<file path="src/rtl/regfile_wb_buffer.sv">
// regfile_wb_buffer: in-order write-back queue in front of the register file,
// with snooped read-address forwarding from pending entries.
module regfile_wb_buffer #(
    parameter int W     = 8,
    parameter int DEPTH = 4
) (
    input  logic                   clock,
    input  logic                   rst,
    input  logic                   in_valid,
    output logic                   in_ready,
    input  logic [2:0]             in_addr,
    input  logic [W-1:0]           in_data,
    input  logic                   drain_hold,
    output logic [2:0]             A3,
    output logic [W-1:0]           WD3,
    output logic                   enable,
    input  logic [2:0]             A1,
    input  logic [2:0]             A2,
    output logic                   hit1,
    output logic                   hit2,
    output logic [W-1:0]           fwd1,
    output logic [W-1:0]           fwd2,
    output logic [$clog2(DEPTH):0] count,
    output logic                   err_r7
);
    localparam int AW = $clog2(DEPTH);

    logic [2:0]    r_addr [DEPTH];
    logic [W-1:0]  r_data [DEPTH];
    logic [AW-1:0] r_wp;
    logic [AW-1:0] r_rp;
    logic [AW:0]   r_count;
    logic          r_err;
    logic          w_acc;
    logic          w_push;
    logic          w_pop;

    assign in_ready = r_count < (AW+1)'(DEPTH);
    assign w_acc    = in_valid & in_ready;
    assign w_push   = w_acc & (in_addr != 3'd7);
    assign enable   = (r_count != '0) & ~drain_hold;
    assign w_pop    = enable;
    assign A3       = (r_count != '0) ? r_addr[r_rp] : 3'd0;
    assign WD3      = (r_count != '0) ? r_data[r_rp] : '0;
    assign count    = r_count;
    assign err_r7   = r_err;

    // Scan oldest to youngest so the youngest match wins; the head is included even while popping.
    always_comb begin
        logic [AW-1:0] v_idx;
        v_idx = '0;
        hit1  = 1'b0;
        hit2  = 1'b0;
        fwd1  = '0;
        fwd2  = '0;
        for (int i = 0; i < DEPTH; i++) begin
            v_idx = r_rp + AW'(i);
            if ((AW+1)'(i) < r_count) begin
                if (r_addr[v_idx] == A1) begin
                    hit1 = 1'b1;
                    fwd1 = r_data[v_idx];
                end
                if (r_addr[v_idx] == A2) begin
                    hit2 = 1'b1;
                    fwd2 = r_data[v_idx];
                end
            end
        end
    end

    always_ff @(posedge clock or negedge rst) begin
        if (!rst) begin
            r_wp    <= '0;
            r_rp    <= '0;
            r_count <= '0;
            r_err   <= 1'b0;
        end else begin
            r_err   <= w_acc & (in_addr == 3'd7);
            if (w_push) r_wp <= r_wp + AW'(1);
            if (w_pop) r_rp <= r_rp + AW'(1);
            r_count <= r_count + (AW+1)'(w_push) - (AW+1)'(w_pop);
        end
    end

    always_ff @(posedge clock) begin
        if (w_push) begin
            r_addr[r_wp] <= in_addr;
            r_data[r_wp] <= in_data;
        end
    end
endmodule

</file>
<file path="config.mk">
export PLATFORM = asap7
export DESIGN_NAME = regfile_wb_buffer
export DESIGN_NICKNAME = d
export VERILOG_FILES = /design/src/rtl/regfile_wb_buffer.sv
export SDC_FILE = /design/constraint.sdc
export NUM_CORES = 1
export LEC_CHECK = 0
export ABC_AREA = 1
export BUFFER_PORTS_ARGS = -buffer_cell BUFx3_ASAP7_75t_R
export CAP_MARGIN = 10
export CORE_MARGIN = 1.2
export CORE_UTILIZATION = 40
export CORNER = TC
export CTS_CLUSTER_SIZE = 14
export DETAILED_ROUTE_END_ITERATION = 10
export PLACE_DENSITY = 0.62
export SLEW_MARGIN = 20
export SYNTH_ARGS = -nofsm -noshare
export SYNTH_HDL_FRONTEND = slang
export SYNTH_SLANG_ARGS = --single-unit
</file>
<file path="constraint.sdc">
# times in ps, capacitances in fF
create_clock -name clock -period 920 [get_ports clock]
set_clock_uncertainty 10 [all_clocks]
set_input_delay 138 -clock clock [delete_from_list [all_inputs] [get_ports clock]]
set_output_delay 138 -clock clock [all_outputs]
set_load 2 [all_outputs]
</file>
==> out/metrics.csv, run 1 <==
metric;value;unit
Async SR Flop Fraction;15.4;%
Slew HR;24.5;%
crit path cell chain;XOR2x1, NOR2x1, NOR2x1, AOI21x1, OAI21x1, NOR2x2, NOR2x1, OAI21x1, NAND2x1, BUFx3;
R2R Setup Slk;556;ps
DRT Pass-1 Iters;3;
worst slew pin tran;242;ps
Layout Nets;742;
register area share after synthesis;20.0;%
CTS root buffer;BUFx4;
GPL Wtd Cong;0.564;
hpwl dp;1340;um
Setup Viol. Count Final;0;
# IOs;56;
final antenna-violating net count;0;
Die W;16.5;um
Max stage delay on crit path;132;ps
max-slew violation count;0;
Slowest cell on crit path;XOR2x1;
CTS Hold Buffers Added;0;
pin count of the biggest net entering global routing;58;
setup TNS;0;ps
grt ovf;0;
final hold violation count;0;
WL/cell;1.92;um
maximum operating frequency;1.37;GHz
number of port buffers;55;
full die area;272;sq um
postcts setup bufs;0;
CP Data Required Time;772;ps
routing usage on M3;13.7;%
M4 Use GR;1.27;%
first-pass GRT wire length;2580;um
Clock Tree Buf Depth;2;
Post-Syn Area;79.4;sq um
share of cells above drive strength 1;27.2;%
vias in the first global route;5145;
Total Wirelength;1580;um
# rows;51;
Initial Utilization;41.1;%
global routing's busiest layer;M2;
Reg2Reg Depth;5;
TritonCTS clock tree;done;
Yosys warning count;1;
crit-path most repeated cell;NOR2x1;
vias;5577;
Seq cells post-synth;52;
R2R Path End;r_data[3][2];
post-CTS sizing;0;
top_reg_cell synth;DFFHQNx1;
die height;16.5;um
RSZ-0062 raised after global routing;false;
CTS Buf Count;5;
CTS Sinks;52;
CP Capture Type;primary output;
worst hold path class;input pin to asynchronous set/reset pin;
DR vias/cell;6.78;
GR Util All Layers;7.30;%
Area Growth Syn to Fin;5.75;%
CTS H-Tree Depth;2;
number of antenna diodes;0;
crit path DAT;584;ps
crit path launch type;register;
M2 GRT Util;18.6;%
Avg Cell Area, Syn;0.114;sq um
Distinct cells, synth;35;
minimum clock period;732;ps
reg2reg start;count[2];
Mapped Cells;694;
Crit Path Category;register to primary output;
Crit Path Max Fanout;29;
number of max-cap violations;0;
Skew-Pair Late Insertion Delay;58;ps
Worst-path clk slew;28;ps
core area;193;sq um
drc violations;0;
status;finished clean;
DRT iter0 DRCs;123;
fin crit share;79.5;%
synth_stat cells (all sizes together), types with 2 or more instances:
master       n  area (sq um)
AND2        48          4.20
AND3        18          1.69
AO21        58          5.07
AOI21       39          4.55
AOI211       8          1.40
BUF         44          4.27
DFFASRHQN    8          3.03
DFFHQN      44          12.8
INV         56          2.61
NAND2      117          11.0
NAND3       13          2.35
NOR2        81          7.55
NOR3        16          2.57
OA21        36          3.67
OAI21       79          9.21
OR2         11         0.962
OR3          5         0.437
XNOR2        2         0.321
XOR2         8          1.30
how the worst max path moves through the flow:
stage	startpoint	end	slack [ps]
floorplan	A1[1]	fwd1[0]	429
global placement	r_rp[1]	hit2	261
detailed placement	r_rp[1]	fwd2[4]	256
CTS	r_rp[1]	fwd2[4]	187
global route	r_rp[0]	fwd2[4]	159
finish	r_rp[0]	fwd2[4]	188
routing by layer:
layer	up-vias	wire length [um]
M1	2299	-
M5	0	46
M7	-	0
M4	41	98
M2	3016	708
M3	221	728
M6	0	0
layout make-up:
type / count / area, sq um
Clock buffer: 6 / 0.583
Fill cell: 1046 / 109
Clock inverter: 1 / 0.0729
Tie cell: 8 / 0.350
Multi-Input combinational cell: 541 / 56.6
Inverter: 56 / 2.61
Timing Repair Buffer: 56 / 4.90
Tap cell: 102 / 2.97
Sequential cell: 52 / 15.9
through the flow:
| stage | util, % | hold WS [ps] | instance area [sq um] | setup WS [ps] | instances |
|---|---|---|---|---|---|
| global placement | 43.1 | 59.3 | 83.3 | 261 | 815 |
| finish | 43.4 | 57.3 | 83.9 | 188 | 822 |
| detailed placement | 43.1 | 58.9 | 83.3 | 256 | 815 |
| CTS | 43.4 | 56.1 | 83.9 | 187 | 822 |
| floorplan | - | 55.9 | 79.7 | 429 | 701 |
| global route | 43.4 | 54.3 | 83.9 | 159 | 822 |
registers in the layout, summed over array words and instances (netlist names):
signal / count
r_addr: 12
r_data: 32
err_r7: 1
count: 3
r_rp: 2
r_wp: 2
cell usage in the layout (no fill, tap or decap), drive strengths merged:
master | netlist | layout
OA21 | 36 | 36
FA | 1 | 1
BUF | 44 | 62
NAND2 | 117 | 117
XNOR2 | 2 | 2
AND2 | 48 | 48
AND3 | 18 | 18
XOR2 | 8 | 8
DFFHQN | 44 | 44
NOR2 | 81 | 81
INV | 56 | 57
OAI21 | 79 | 79
OR3 | 5 | 5
DFFASRHQN | 8 | 8
NAND3 | 13 | 13
OR4 | 1 | 1
AOI211 | 8 | 8
AO21 | 58 | 58
NOR3 | 16 | 16
TIEHI | 1 | 8
OR2 | 11 | 11
AOI21 | 39 | 39
cell families (layout without fill, tap and decap cells):
group	after synthesis	after routing	share of synthesized area, %
compound gates	220	220	30.1
xor+xnor	10	10	2.04
fa+ha+maj	1	1	0.257
buf+inv	100	119	8.67
flops	52	52	20.0
other cells	1	8	0.0551
simple gates	310	310	38.9
worst max-delay path, delay by kind of cell, from the launching register on:
family	cells	cell delay, ps
xor gates and xnor gates	1	132
AOI/OAI and AO/OA	3	48
DFF	1	131
buffers and inverters	1	21
and+or+nand+nor	5	174
Power of run 1 is left out: the tool's default activity adds up to more than one toggle a clock period on the data nets, which glitch-free logic cannot reach.
==> inputs of run 2 (changes only) <==
--- a/config.mk
+++ b/config.mk
@@ -13,7 +13,7 @@
 export CORNER = TC
 export CTS_CLUSTER_SIZE = 14
 export DETAILED_ROUTE_END_ITERATION = 10
-export PLACE_DENSITY = 0.62
+export PLACE_DENSITY = 0.64
 export SLEW_MARGIN = 20
 export SYNTH_ARGS = -nofsm -noshare
 export SYNTH_HDL_FRONTEND = slang
==> constraint.sdc (replaced) <==
# times in ps, capacitances in fF
create_clock -name clock -period 610 [get_ports clock]
set_clock_uncertainty 10 [all_clocks]
set_input_delay 91.5 -clock clock [delete_from_list [all_inputs] [get_ports clock]]
set_output_delay 91.5 -clock clock [all_outputs]
set_load 2 [all_outputs]
==> out/metrics.csv, run 2 (same netlist as run 1, synthesis figures left out) <==
metric;value;unit;change
DR vias/cell;6.82;;was 6.78
Largest register FFs;32;;unchanged
crit path DAT;488;ps;was 584 ps
# IOs;56;;unchanged
crit path launch type;register;;unchanged
pin count of the biggest net entering global routing;60;;was 58
CTS Buf Count;5;;unchanged
Crit Path Category;register to primary output;;unchanged
CP Capture Type;primary output;;unchanged
CP Data Required Time;508;ps;was 772 ps
final std cells w/o fill;827;;was 822
CTS H-Tree Depth;2;;unchanged
most frequent cells in the layout;104 x NAND2x1, 79 x OAI21x1, 73 x NOR2x1;;unchanged
DRT Pass-1 Iters;3;;unchanged
first-pass GRT wire length;2600;um;was 2580 um
Crit Path Max Fanout;24;;was 29
GPL Wtd Cong;0.547;;was 0.564
number of antenna diodes;0;;unchanged
CTS root buffer;BUFx4;;unchanged
vias in the first global route;5295;;was 5145
Layout Nets;746;;was 742
postcts setup bufs;0;;unchanged
crit-path most repeated cell;NAND2x2;;was NOR2x1
Worst path top cell family by delay;simple AND/OR/NAND/NOR gates;;unchanged
CTS Sinks;52;;unchanged
WL/cell;1.92;um;about the same
Slew HR;37.1;%;was 24.5%
Area Growth Syn to Fin;6.85;%;was 5.75%
number of max-cap violations;0;;unchanged
Clock Tree Buf Depth;2;;unchanged
Final Core Density;43.9;%;was 43.4%
CP Buf/Inv Count;2;;was 1
RSZ-0062 raised after global routing;false;;unchanged
hpwl dp;1370;um;was 1340 um
Fill cells;1021;;was 1046
grt ovf;0;;unchanged
hold_ws;9.92;ps;was 57.3 ps
Slowest cell on crit path;DFFASRHQNx1;;was XOR2x1
setup TNS;0;ps;unchanged
TritonCTS clock tree;done;;unchanged
fin crit share;96.6;%;
commonest non-fill, non-tap cell in the layout;NAND2x1;;unchanged
core area;193;sq um;unchanged
minimum clock period;589;ps;
vias;5637;;was 5577
max-slew violation count;0;;unchanged
GR Util All Layers;7.34;%;was 7.30%
share of cells above drive strength 1;27.9;%;was 27.2%
drc violations;0;;unchanged
R2R Setup Slk;242;ps;was 556 ps
Initial Utilization;41.1;%;unchanged
Total Wirelength;1590;um;was 1580 um
die height;16.5;um;unchanged
full die area;272;sq um;unchanged
worst hold path class;input pin to asynchronous set/reset pin;;unchanged
final hold violation count;0;;unchanged
DP Cell Count;819;;was 815
Skew-Pair Late Insertion Delay;59;ps;was 58 ps
worst slew pin tran;201;ps;was 242 ps
CTS Hold Buffers Added;0;;unchanged
Die W;16.5;um;unchanged
Most flops, register;r_data;;unchanged
Worst-path clk slew;29;ps;was 28 ps
status;finished clean;;unchanged
Setup Viol. Count Final;0;;unchanged
maximum operating frequency;1.70;GHz;
crit path cell chain;XNOR2x2, OAI21x1, NAND2x2, AND2x2, NOR2x2, NAND2x2, INVx1, OR3x1, BUFx3;;was XOR2x1, NOR2x1, NOR2x1, AOI21x1, OAI21x1, NOR2x2, NOR2x1, OAI21x1, NAND2x1, BUFx3
number of port buffers;55;;unchanged
Max stage delay on crit path;100;ps;was 132 ps
# rows;51;;unchanged
final antenna-violating net count;0;;unchanged
DRT iter0 DRCs;59;;was 123
run 2: cell count changes in the layout (fill, tap and decap cells not counted):
cell / previous run / this run
BUFx3: 56 / 59
BUFx24: 0 / 1
BUFx4f: 0 / 1
XOR2x1: 1 / 0
BUFx6f: 0 / 1
XOR2x2: 7 / 8
INVx3: 2 / 1
run 2: final cells by class:
type                    instances  area, sq um  share of cell area, %
well taps                     102         2.97                   3.51
multi-input cells             541         56.6                   66.7
clock buffers                   8         1.14                   1.34
tie cells                       8        0.350                  0.413
repair buffers                 60         5.31                   6.26
inverters                      56         2.61                   3.08
flip-flops and latches         52         15.9                   18.7
run 2: final timing paths:
path	start	end	cells past startpoint
max	r_rp[1]	hit2	9
min in group clock	in_valid	err_r7	2
max reg2reg	count[2]	r_data[1][6]	5
min	rst	r_rp[1]	1
min reg2reg	r_data[3][0]	r_data[3][0]	2
max in group asynchronous	rst	r_wp[1]	1
run 2: per-layer routing:
metal	wire, um	vias to the layer above	global-route usage [%]
M7	0	-	0
M5	42	0	1.58
M2	710	3061	18.5
M4	90	37	1.25
M6	0	0	0
M3	746	229	14.2
M1	-	2310	-
run 2: repair_timing:
item,in CTS,in global routing
setup endpoints to repair,0,17
resized for setup,0,1
hold endpoints to repair,0,0
run 2: metrics by stage:
step | instance area, sq um | setup WS [ps]
2_1_floorplan | 79.7 | 186
3_3_place_gp | 83.7 | 93.3
3_5_place_dp | 83.7 | 87.4
4_1_cts | 84.8 | 18.1
5_1_grt | 84.8 | 3.36
6_report | 84.8 | 20.6
run 2: worst reg2reg max path, delay by kind of cell (launching register included):
kind	cells	stage delay (ps)
AOI/OAI and AO/OA	1	27
and+or+nand+nor	3	193
buffers and inverters	1	29
DFF	1	97
Power of run 2 is left out for the same reason.
